### config.mk
export PLATFORM = asap7
export DESIGN_NAME = rgb_pwm
export DESIGN_NICKNAME = d
export VERILOG_FILES = /design/src/rtl/rgb_pkg.sv /design/src/rtl/pwm_channel.sv /design/src/rtl/rgb_pwm.sv
export SDC_FILE = /design/constraint.sdc
export NUM_CORES = 1
export LEC_CHECK = 0
export BUFFER_PORTS_ARGS = -buffer_cell BUFx2_ASAP7_75t_R
export CELL_PAD_IN_SITES_DETAIL_PLACEMENT = 1
export CELL_PAD_IN_SITES_GLOBAL_PLACEMENT = 1
export CORE_ASPECT_RATIO = 1.2
export CORE_MARGIN = 1
export CORE_UTILIZATION = 45
export CORNER = BC
export CTS_CLUSTER_DIAMETER = 50
export CTS_CLUSTER_SIZE = 16
export DETAILED_ROUTE_END_ITERATION = 8
export PLACE_DENSITY_LB_ADDON = 0.1
export SLEW_MARGIN = 20
export SYNTH_ARGS = -nofsm -noshare
export SYNTH_HDL_FRONTEND = slang
export SYNTH_SLANG_ARGS = --single-unit
### constraint.sdc
# times in ps, capacitances in fF
create_clock -name i_clk -period 310 [get_ports i_clk]
set_input_delay 15.5 -clock i_clk [delete_from_list [all_inputs] [get_ports i_clk]]
set_output_delay 15.5 -clock i_clk [all_outputs]
set_load 0.5 [all_outputs]
### src/rtl/rgb_pkg.sv
// Shared definitions for the three-channel RGB PWM block: channel indices,
// FSM state encoding and default parameter values.
package rgb_pkg;

   // Channel index within the packed {red, green, blue} colour word
   localparam int CH_R   = 2;
   localparam int CH_G   = 1;
   localparam int CH_B   = 0;
   localparam int NUM_CH = 3;

   // Defaults give roughly 1 kHz PWM at 48 MHz with 8-bit duty
   localparam int DEF_WIDTH   = 8;
   localparam int DEF_CLK_DIV = 188;

   // Update FSM: IDLE accepts a colour, WAIT holds it until the next period
   // boundary, FADE keeps stepping once per period until every channel lands
   typedef enum logic [1:0] {
      ST_IDLE = 2'd0,
      ST_WAIT = 2'd1,
      ST_FADE = 2'd2
   } state_t;

endpackage

### src/rtl/pwm_channel.sv
// One PWM channel: holds the live duty, moves it toward the target when the
// top level allows, and produces the registered compare output.
module pwm_channel
   import rgb_pkg::*;
#(
   parameter int WIDTH = DEF_WIDTH
) (
   input  logic             i_clk,
   input  logic             i_rst_n,
   input  logic [WIDTH-1:0] cnt,
   input  logic [WIDTH-1:0] target,
   input  logic             step_en,
   input  logic             jump_en,
   output logic             at_target,
   output logic             pwm
);

   logic [WIDTH-1:0] cur_duty;
   logic [WIDTH-1:0] step_val;

   // One LSB toward the target, or no change when already there
   assign step_val = (cur_duty < target) ? cur_duty + WIDTH'(1) :
                     (cur_duty > target) ? cur_duty - WIDTH'(1) :
                                           cur_duty;

   // True when this channel will sit on its target once the pending step lands
   assign at_target = (step_val == target);

   // Duty update on period boundaries and registered compare output
   // NOTE: non-blocking (<=) for every register so all of them sample pre-edge values.
   always_ff @(posedge i_clk or negedge i_rst_n) begin
      if (!i_rst_n) begin
         cur_duty <= '0;
         pwm      <= 1'b0;
      end else begin
         if (jump_en) begin
            cur_duty <= target;
         end else if (step_en) begin
            cur_duty <= step_val;
         end
         pwm <= (cnt < cur_duty);
      end
   end

endmodule

### src/rtl/rgb_pwm.sv
// Three-channel PWM generator for the Fomu RGB driver. A new colour is taken
// through a valid/ready handshake and applied only at PWM period boundaries,
// either in one jump or as a one-LSB-per-period fade.
module rgb_pwm
   import rgb_pkg::*;
#(
   parameter int CLK_DIV = DEF_CLK_DIV,
   parameter int WIDTH   = DEF_WIDTH,
   parameter bit FADE    = 1'b1
) (
   input  logic                      i_clk,
   input  logic                      i_rst_n,
   input  logic                      i_valid,
   output logic                      o_ready,
   input  logic [NUM_CH*WIDTH-1:0]   i_rgb,
   output logic                      o_red,
   output logic                      o_green,
   output logic                      o_blue,
   output logic                      o_busy,
   output logic                      o_period
);

   localparam int PRE_W = (CLK_DIV > 1) ? $clog2(CLK_DIV) : 1;

   logic [PRE_W-1:0]        pre_cnt;
   logic                    tick;
   logic [WIDTH-1:0]        cnt;
   logic                    pstart;
   logic                    pstart_q;
   logic [NUM_CH*WIDTH-1:0] target;
   logic                    transfer;
   logic                    step_en;
   logic                    jump_en;
   logic [NUM_CH-1:0]       at_target;
   logic [NUM_CH-1:0]       pwm;
   state_t                  state;
   state_t                  state_nxt;

   assign tick     = (pre_cnt == PRE_W'(CLK_DIV - 1));
   assign pstart   = tick && (cnt == '1);
   assign transfer = i_valid && o_ready;

   // Prescaler and PWM counter; the counter wrap marks a period boundary
   always_ff @(posedge i_clk or negedge i_rst_n) begin
      if (!i_rst_n) begin
         pre_cnt <= '0;
         cnt     <= '0;
      end else if (tick) begin
         pre_cnt <= '0;
         cnt     <= cnt + WIDTH'(1);
      end else begin
         pre_cnt <= pre_cnt + PRE_W'(1);
      end
   end

   // Period pulse delayed two cycles to line up with the registered PWM outputs
   always_ff @(posedge i_clk or negedge i_rst_n) begin
      if (!i_rst_n) begin
         pstart_q <= 1'b0;
         o_period <= 1'b0;
      end else begin
         pstart_q <= pstart;
         o_period <= pstart_q;
      end
   end

   // Latch the offered colour on a handshake transfer
   // NOTE: target is reset as well, so a colour accepted before a reset can never resurface.
   always_ff @(posedge i_clk or negedge i_rst_n) begin
      if (!i_rst_n) begin
         target <= '0;
      end else if (transfer) begin
         target <= i_rgb;
      end
   end

   // FSM state register
   always_ff @(posedge i_clk or negedge i_rst_n) begin
      if (!i_rst_n) begin
         state <= ST_IDLE;
      end else begin
         state <= state_nxt;
      end
   end

   // FSM next state: leave IDLE on a transfer, return once every channel has landed
   // NOTE: default assignment first so no path leaves state_nxt unassigned (no latch).
   always_comb begin
      state_nxt = state;
      unique case (state)
         ST_IDLE: begin
            if (transfer) state_nxt = ST_WAIT;
         end
         ST_WAIT, ST_FADE: begin
            if (pstart) state_nxt = (!FADE || (&at_target)) ? ST_IDLE : ST_FADE;
         end
         default: state_nxt = ST_IDLE;
      endcase
   end

   // FSM outputs: handshake/busy decoded from state, duty updates only on boundaries
   always_comb begin
      o_ready = (state == ST_IDLE);
      o_busy  = (state != ST_IDLE);
      step_en = 1'b0;
      jump_en = 1'b0;
      if ((state != ST_IDLE) && pstart) begin
         if (FADE) step_en = 1'b1;
         else      jump_en = 1'b1;
      end
   end

   for (genvar ch = 0; ch < NUM_CH; ch++) begin : g_ch
      pwm_channel #(
         .WIDTH (WIDTH)
      ) u_channel (
         .i_clk     (i_clk),
         .i_rst_n   (i_rst_n),
         .cnt       (cnt),
         .target    (target[ch*WIDTH +: WIDTH]),
         .step_en   (step_en),
         .jump_en   (jump_en),
         .at_target (at_target[ch]),
         .pwm       (pwm[ch])
      );
   end

   assign o_red   = pwm[CH_R];
   assign o_green = pwm[CH_G];
   assign o_blue  = pwm[CH_B];

endmodule

==> results.toml, run 1 <==
[global_routing]
grt_overflow = 0
grt_pass1_wl_mm = 2.775
grt_pass1_vias = 5456
grt_util_all_layers = 0.09796
grt_max_degree = 72

[place]
preCtsSetupSlack_ps = 2.934
dpl.hpwl_mm = 1.363
place_congestion = 0.5553
postPlaceCellArea_um2 = 87.14
numPortBuffers = 32

[die]
die_x_um = 13.74
dieArea_um2 = 221.2
pin_count = 33
die_y_um = 16.09
core_um2 = 160.6
rows = 51
start_util = 0.4637

[yosys]
yosysTopAreaCell = "DFFASRHQNx1"
synthArstFlopShare = 1.000
synth_cell_types = 42
synth_seq_area_share = 0.3614
ys_ff_latch = 71
syn_inst = 517
synth-main-ff-cell = "DFFASRHQNx1"
yosysTopAreaCellShare = 0.3614
yosys_warnings = 1
synth_area_um2 = 74.48
synth_top_cells_by_area = "DFFASRHQNx1, XNOR2x2, XOR2x2, NOR2x1, AO21x1"
syn_avg_cell_area_um2 = 0.1441

[job]
maxCapViolations = 0

[pwr]
cellLeakagePower_nw = 59.48
switching_share = 0.3286
p_total_mw = 0.6740
power-per-cell-area_nw_per_um2 = 7214
p_switching_mw = 0.2215
p_seq_frac = 0.388
irDropWorstVdd_mv = 1.928
p_int_mw = 0.4525
clockPowerShare = 0.339
comb_power_share = 0.273

[worst_setup_path]
worstPathArrival_ps = 350
crit_family = "simple AND/OR/NAND/NOR gates"
crit_type = "flop to flop"
crit_fanout = 6
critPathRequiredTime_ps = 354
cp.depth = 9
path_buf_inv = 0
cp_slowest_cell = "DFFASRHQNx1"
r2r_cells = 9
ff2ff_setup_slack_ps = 4
worstSetupStartpointType = "flop"
crit_chain = "XOR2x2 -> OR4x1 -> OA21x2 -> OA211x2 -> OR5x1 -> OR5x1 -> OR5x1 -> OR5x1 -> AND2x4"
worst_setup_path_end_kind = "flop"
critPathMaxStageDelay_ps = 61
cp_common_cell = "OR5x1"

[finish]
final.fill_count = 1198
multiInputGateArea_um2 = 43.94
drive_above_1_share = 0.4789
area_growth_pct = 25.45
layout_commonest_cell = "BUFx2"
num_antenna_cells = 0
seqCellArea_um2 = 26.91
fin_util = 0.5817
finalInstanceArea_um2 = 93.43
most-common-layout-cells = "BUFx2, DFFASRHQNx1, TIEHIx1, BUFx3, XNOR2x2"
nets = 759

[timing]
max_freq_mhz = 3265
slew_headroom = 0.5098
clock_skew_ps = 2.939
finalCritPeriodShare = 0.9881
rsz0062_at_grt = "true"
report.final.slew_viol_count = 0
hold_viol_final = 0
setup_viol = 0
worst_pin_slew_ps = 156.9
min_period_ps = 306.3
fin_setup_tns_ps = 0
setup_slack_ps = 3.685

[routing]
wl_m3_um = 951
drc = 0
m4_length_um = 80
drtIter0Drc = 108
top_layer_used = "M5"
drtAntennaViolNets = 0
firstDrtPassIters = 4
drt-total-wl_mm = 1.766
detailroute.via_count = 5645
wl_m2_um = 690
avgRoutedWirePerCell_um = 2.110
via_per_inst = 6.744

[worst_hold_path]
min_path_type = "primary input to flop"
worst_hold_path.num_cells = 5

[clock_network]
tritoncts = "done"
worstSkewPairLatency_ps = 47
cts_max_level = 3
clock_sinks = 71
clk_transition_reported_paths_ps = 18
ctsRootBufferMaster = "BUFx4"
cts_buffer_depth = 2
cts_buffers = 9

[outcome]
status = "finished clean"
worst register-to-register path, stage by stage (launching register included):
cell and delay [ps]:
DFFASRHQNx1 61, XOR2x2 27, OR4x1 31, OA21x2 26
OA211x2 30, OR5x1 32, OR5x1 27, OR5x1 26
OR5x1 28, AND2x4 16
per-stage QoR:
| stage | std cells | hold WS [ps] |
|---|---|---|
| global placement | 766 | 29.59 |
| finish | 837 | 2.362 |
| global route | 837 | 0.3662 |
| detailed placement | 766 | 29.96 |
| floorplan | 587 | -1.404 |
| CTS | 825 | 0.3039 |
area by class of cell:
cell class                 instances  area share
multi-input combinational        381      0.4703
sequential                        71      0.2881
timing repair buffer             156      0.1403
tie                               71     0.03324
tap                              102     0.03184
inverter                          42     0.02013
clock buffer                      11     0.01358
clock inverter                     3    0.002497
routing by layer:
layer / up-vias / global-route usage
M6: 0 / 0
M1: 2165 / -
M7: - / 0
M2: 3231 / 0.2099
M4: 35 / 0.01578
M3: 214 / 0.2203
M5: 0 / 0.02593
cell families (layout without fill, tap and decap cells):
group	after synthesis	after routing	synth area share
and+or+nand+nor	176	176	0.2251
AOI/OAI and AO/OA	112	112	0.1723
xor gates and xnor gates	71	71	0.1529
DFF	71	71	0.3614
buffers and inverters	64	212	0.04894
adders and majority gates	22	22	0.03876
other	1	71	0.0005873
worst paths after layout:
kind                                                from                            end
max reg2reg                g_ch[1].u_channel.cur_duty[6]                       state[1]
min reg2reg                                     pstart_q                       o_period
min in group asynchronous                        i_rst_n  g_ch[2].u_channel.cur_duty[4]
max                        g_ch[1].u_channel.cur_duty[6]                       state[1]
min                                            i_rgb[16]                     target[16]
max in group asynchronous                        i_rst_n  g_ch[0].u_channel.cur_duty[2]
state kept, by name (all words and copies together), names as in the netlist:
signal                   flops
pre_cnt                      8
cnt                          8
pstart_q                     1
o_period                     1
g_ch.u_channel.pwm           3
g_ch.u_channel.cur_duty     24
state                        2
target                      24
repair_timing:
item,4_1_cts,5_1_grt
setup endpoints to repair,1,4
hold endpoints to repair,24,21
gates resized for setup,0,3
hold buffers,44,5
pin swaps,0,2
setup buffers,1,5
power groups by stage:
stage | clock network [mW] | logic, mW | registers (mW)
final | 0.229 | 0.184 | 0.261
after global routing | 0.243 | 0.192 | 0.262
after CTS | 0.233 | 0.174 | 0.264
after detailed placement | 0 | 0.162 | 0.270
after global placement | 0 | 0.161 | 0.269
after floorplan | 0 | 0.117 | 0.270
cells in the mapped netlist, types with 2 or more instances:
cell and number:
OR4x1 9, OR3x1 16, AND3x1 23, BUFx2 15
AOI22x1 3, AOI21x1 5, NOR2x1 36, OAI21x1 7
MAJx2 22, DFFASRHQNx1 71, AND2x2 27, OR5x1 11
AO22x1 5, AO32x1 4, XNOR2x2 48, OR3x2 2
AND4x1 16, NAND3x1 2, INVx1 41, OA21x2 25
NOR3x1 4, AO211x2 3, AOI211x1 4, BUFx3 5
AO221x1 4, NAND2x1 18, XOR2x2 23, OR2x2 8
OA211x2 13, AO21x1 35
(Power assumes the default switching activity.)
==> run 2: changes to the inputs <==
--- a/config.mk
+++ b/config.mk
@@ -15,7 +15,9 @@
 export CTS_CLUSTER_DIAMETER = 50
 export CTS_CLUSTER_SIZE = 16
 export DETAILED_ROUTE_END_ITERATION = 8
+export GPL_ROUTABILITY_DRIVEN = 0
 export PLACE_DENSITY_LB_ADDON = 0.1
+export SKIP_LAST_GASP = 1
 export SLEW_MARGIN = 20
 export SYNTH_ARGS = -nofsm -noshare
 export SYNTH_HDL_FRONTEND = slang
==> constraint.sdc (replaced) <==
# times in ps, capacitances in fF
create_clock -name i_clk -period 310 [get_ports i_clk]
set_input_delay 31 -clock i_clk [delete_from_list [all_inputs] [get_ports i_clk]]
set_output_delay 31 -clock i_clk [all_outputs]
set_load 0.5 [all_outputs]
==> run 2 against run 1 <==
Net effect:
- non-clock buffer count shrank 27
- critical path depth grew 2
- sequential share of layout area grew 0.67 points
- design area shrank 2.3%
- worst hold slack gained 1.7 ps
- critical path type unchanged
- largest power group unchanged
==> results.toml, run 2 (same netlist as run 1, synthesis figures left out) <==
[clock_network]
cts_max_level = 3
ctsRootBufferMaster = "BUFx4"
tritoncts = "done"
cts_buffer_depth = 2
worstSkewPairLatency_ps = 48
clk_transition_reported_paths_ps = 18
clock_sinks = 71
cts_buffers = 9

[finish]
layout_commonest_cell = "BUFx3"
num_antenna_cells = 0
most-common-layout-cells = "BUFx3, DFFASRHQNx1, TIEHIx1, BUFx2, XNOR2x2"
area_growth_pct = 22.61
reg_top3 = "g_ch.u_channel.cur_duty: 24 flops, target: 24 flops"
drive_above_1_share = 0.4584
nets = 732
final_cells = 811

[routing]
drc = 0
via_per_inst = 6.861
firstDrtPassIters = 4
drtIter0Drc = 95
drtAntennaViolNets = 0
avgRoutedWirePerCell_um = 2.216
drt-total-wl_mm = 1.797
detailroute.via_count = 5564

[outcome]
status = "finished clean"

[timing]
worst_pin_slew_ps = 157.1
report.final.slew_viol_count = 0
min_period_ps = 308.7
setup_viol = 0
slew_headroom = 0.5090
max_freq_mhz = 3239
setup_slack_ps = 1.271
hold_viol_final = 0
rsz0062_at_grt = "true"
clock_skew_ps = 3.146
finalCritPeriodShare = 0.9959

[worst_setup_path]
ff2ff_setup_slack_ps = 1
r2r-end = "state[1]"
worstSetupStartpointType = "flop"
crit_type = "flop to flop"
r2r_cells = 11
cp-startpoint = "g_ch[1].u_channel.cur_duty[5]"
crit_end = "state[1]"
worst_setup_path_end_kind = "flop"
worstPathArrival_ps = 353
regToRegStartpoint = "g_ch[1].u_channel.cur_duty[5]"
critPathRequiredTime_ps = 354
crit_fanout = 7

[pwr]
irDropWorstVdd_mv = 2.346
cellLeakagePower_nw = 58.57
power-per-cell-area_nw_per_um2 = 7461

[global_routing]
grt_overflow = 0
grt_max_degree = 39
grt_pass1_vias = 5349
grt_pass1_wl_mm = 2.765
grt_util_all_layers = 0.09878

[die]
die_x_um = 13.74
die_y_um = 16.09
pin_count = 33
dieArea_um2 = 221.2
rows = 51
core_um2 = 160.6
start_util = 0.4637

[place]
placed_cells = 766
numPortBuffers = 32
preCtsSetupSlack_ps = 5.355
dpl.hpwl_mm = 1.397

[worst_hold_path]
min_path_type = "primary input to asynchronous set/reset pin"

[job]
maxCapViolations = 0
-- run 2: cell types whose count changed in the layout (fill, tap and decap cells not counted), sizes merged --
cell	change
INV	-1
BUF	-25
-- run 2: layer usage --
metal  GRT usage  wire length, um
M2        0.2087              670
M3        0.2216              982
M4       0.01702              100
M5       0.02908               44
M6             0                0
M7             0                0
-- run 2: worst min path at each step --
stage | slack, ps | endpoint | from | depth (start not counted)
global route | 2 | target[16] | i_rgb[16] | 4
floorplan | 14 | cnt[0] | i_rst_n | 0
finish | 4 | target[22] | i_rst_n | 1
detailed placement | 32 | o_period | pstart_q | 1
CTS | 4 | target[16] | i_rgb[16] | 4
global placement | 31 | o_period | pstart_q | 1
-- run 2: power by group --
part           total [mW]  switching [mW]  internal [mW]
Sequential          0.263          0.0180          0.245
Clock               0.247           0.126          0.120
Combinational       0.172          0.0771         0.0944
Total               0.681           0.222          0.460
-- run 2: critical path, stage by stage, from the launching register on --
cell and delay [ps]:
DFFASRHQNx1 58, INVx1 19, AOI22x1 13, OR5x1 45, NAND2x2 16, BUFx6f 17, OA211x2 24, OAI22x1 10
OR4x1 26, OR5x1 31, OR5x1 28, AND2x4 16
-- run 2: stage by stage --
step | TNS [ps] | utilization | area [um^2] | power, mW | hold WS [ps]
2_1_floorplan | -32.72 | - | 77.59 | 0.3871 | 14.10
3_3_place_gp | 0 | 0.5429 | 87.20 | 0.4292 | 31.26
3_5_place_dp | 0 | 0.5429 | 87.20 | 0.4311 | 32.12
4_1_cts | 0 | 0.5625 | 90.35 | 0.6813 | 3.533
5_1_grt | -3.243 | 0.5685 | 91.31 | 0.7008 | 2.421
6_report | 0 | 0.5685 | 91.31 | 0.6813 | 4.050
-- run 2: timing repair --
| item | in CTS | in global routing |
|---|---|---|
| hold endpoints to repair | 20 | 0 |
| setup endpoints to repair | 0 | 4 |
| resized for setup | 0 | 2 |
| setup buffers | 0 | 10 |
| hold buffers | 20 | 0 |
-- run 2: area by class of cell --
cell class	instances	area (um^2)
clock buffer	13	1.516
clock inverter	2	0.1750
multi-input combinational	381	43.94
sequential	71	26.91
inverter	42	1.866
fill	1156	69.30
tie	71	3.106
timing repair buffer	129	10.82
tap	102	2.974
==> run 3: changes to the inputs <==
--- a/config.mk
+++ b/config.mk
@@ -12,11 +12,12 @@
 export CORE_MARGIN = 1
 export CORE_UTILIZATION = 45
 export CORNER = BC
+export CTS_BUF_LIST = BUFx4_ASAP7_75t_R
 export CTS_CLUSTER_DIAMETER = 50
 export CTS_CLUSTER_SIZE = 16
 export DETAILED_ROUTE_END_ITERATION = 8
 export GPL_ROUTABILITY_DRIVEN = 0
-export PLACE_DENSITY_LB_ADDON = 0.1
+export PLACE_DENSITY_LB_ADDON = 0.3
 export SKIP_LAST_GASP = 1
 export SLEW_MARGIN = 20
 export SYNTH_ARGS = -nofsm -noshare
==> run 3 against run 2 <==
Net effect:
- sequential share of layout area rose by 0.22 points
- fmax up 0.67%
- first-iteration DRC count is 9.5% higher
- wire length decreased by 5.0%
- count of clock-buffer cells in the layout down 3
- clock skew increased by 0.19 ps
- critical path type unchanged
- critical path depth decreased by 1
- largest cell class unchanged
- die area stayed put
- flip-flop and latch count unchanged
- critical endpoint unchanged
==> results.toml, run 3 (same netlist as run 1, synthesis figures left out) <==
[outcome]
status = "finished clean"

[global_routing]
grt_overflow = 0
grt_max_degree = 47
grt_util_all_layers = 0.09650
grt_pass1_vias = 5425
grt_pass1_wl_mm = 2.728

[timing]
finalCritPeriodShare = 0.9892
max_freq_mhz = 3261
slew_headroom = 0.5824
holdWs_ps = 5.869
clock_skew_ps = 3.340
min_period_ps = 306.7
rsz0062_at_grt = "true"
fin_setup_tns_ps = 0
report.final.slew_viol_count = 0
hold_viol_final = 0
setup_viol = 0
worst_pin_slew_ps = 133.6
setup_slack_ps = 3.335

[die]
core_um2 = 160.6
die_y_um = 16.09
rows = 51
dieArea_um2 = 221.2
pin_count = 33
start_util = 0.4637
die_x_um = 13.74

[finish]
layout_commonest_cell = "BUFx3"
reg_top3 = "g_ch.u_channel.cur_duty: 24 flops, target: 24 flops"
most-common-layout-cells = "BUFx3, DFFASRHQNx1, TIEHIx1, BUFx2, XNOR2x2"
final_cells = 809
num_antenna_cells = 0
area_growth_pct = 21.69
final.fill_count = 1153
drive_above_1_share = 0.4569
nets = 732

[clock_network]
clk_transition_reported_paths_ps = 16
cts_max_level = 3
cts_buffer_depth = 2
clock_sinks = 71
cts_buffers = 9
ctsRootBufferMaster = "BUFx4"
tritoncts = "done"
worstSkewPairLatency_ps = 47

[pwr]
irDropWorstVdd_mv = 1.665
clockPowerShare = 0.310
p_seq_frac = 0.418
cellLeakagePower_nw = 57.53
switching_share = 0.3328
comb_power_share = 0.272
p_switching_mw = 0.2096
power-per-cell-area_nw_per_um2 = 6950
p_int_mw = 0.4202

[worst_setup_path]
worstSetupStartpointType = "flop"
critPathMaxStageDelay_ps = 56
crit_end = "state[1]"
regToRegStartpoint = "target[14]"
crit_fanout = 5
crit_chain = "INVx1 -> OR3x1 -> OA33x2 -> AND3x1 -> AND4x1 -> OR3x1 -> AO221x1 -> OR5x1 -> OR5x1 -> AND2x4"
crit_type = "flop to flop"
cp_slowest_cell = "DFFASRHQNx1"
r2r-end = "state[1]"
critPathRequiredTime_ps = 353
worst_setup_path_end_kind = "flop"
r2r_cells = 10
worstPathArrival_ps = 350
cp-startpoint = "target[14]"
ff2ff_setup_slack_ps = 3

[job]
maxCapViolations = 0

[routing]
avgRoutedWirePerCell_um = 2.111
drtIter0Drc = 104
detailroute.via_count = 5499
via_per_inst = 6.797
drc = 0
drt-total-wl_mm = 1.708
firstDrtPassIters = 3
drtAntennaViolNets = 0

[place]
preCtsSetupSlack_ps = 4.650
dpl.hpwl_mm = 1.362
numPortBuffers = 32
placed_cells = 771

[worst_hold_path]
min_path_type = "primary input to asynchronous set/reset pin"
[run 3: cell types whose count changed in the layout (fill, tap and decap cells not counted), sizes merged]
cell	delta
INV	+1
BUF	-3
[run 3: worst min path at each step]
stage	start	cells after the start	end	slack, ps
after floorplan	i_rst_n	0	cnt[0]	14
after global placement	pstart_q	1	o_period	31
after detailed placement	pstart_q	1	o_period	32
after CTS	i_rgb[16]	4	target[16]	4
after global routing	i_rgb[8]	3	target[8]	3
final	i_rst_n	2	o_period	6
[run 3: layout make-up]
type / instances / area [um^2] / area share
clock buffer: 10 / 1.021 / 0.01126
clock inverter: 3 / 0.1750 / 0.001931
inverter: 42 / 1.852 / 0.02043
multi-input combinational: 381 / 43.96 / 0.4850
sequential: 71 / 26.91 / 0.2970
tap: 102 / 2.974 / 0.03282
tie: 71 / 3.106 / 0.03427
timing repair buffer: 129 / 10.63 / 0.1173
[run 3: worst max-delay path: cells and delay by family (launching register included)]
kind / cells / cell delay (ps)
and+or+nand+nor: 7 / 167
DFF: 1 / 56
AOI/OAI and AO/OA: 2 / 56
buffers and inverters: 1 / 22
[run 3: through the flow]
step | instance area (um^2) | power (mW) | util
after floorplan | 77.59 | 0.3871 | -
after global placement | 87.52 | 0.4305 | 0.5449
after detailed placement | 87.52 | 0.4319 | 0.5449
after CTS | 90.25 | 0.6319 | 0.5619
after global routing | 90.63 | 0.6523 | 0.5643
final | 90.63 | 0.6299 | 0.5643
[run 3: power groups by stage]
stage / clock network [mW] / registers [mW] / logic (mW)
after global routing: 0.210 / 0.264 / 0.178
after CTS: 0.200 / 0.263 / 0.169
after global placement: 0 / 0.269 / 0.161
after floorplan: 0 / 0.270 / 0.117
final: 0.195 / 0.263 / 0.171
after detailed placement: 0 / 0.270 / 0.162
[run 3: metal layers]
metal	track usage	vias up	wire, um
M7	0	-	0
M5	0.03241	0	54
M4	0.01525	40	70
M2	0.1989	3158	637
M3	0.2189	191	946
M1	-	2110	-
M6	0	0	0
[run 3: repair_timing]
| action | in CTS | in global routing |
|---|---|---|
| hold buffers | 21 | 0 |
| setup buffers | 0 | 4 |
| resized for setup | 0 | 2 |
| setup endpoints to repair | 0 | 4 |
| endpoints found under the hold margin | 40 | 0 |
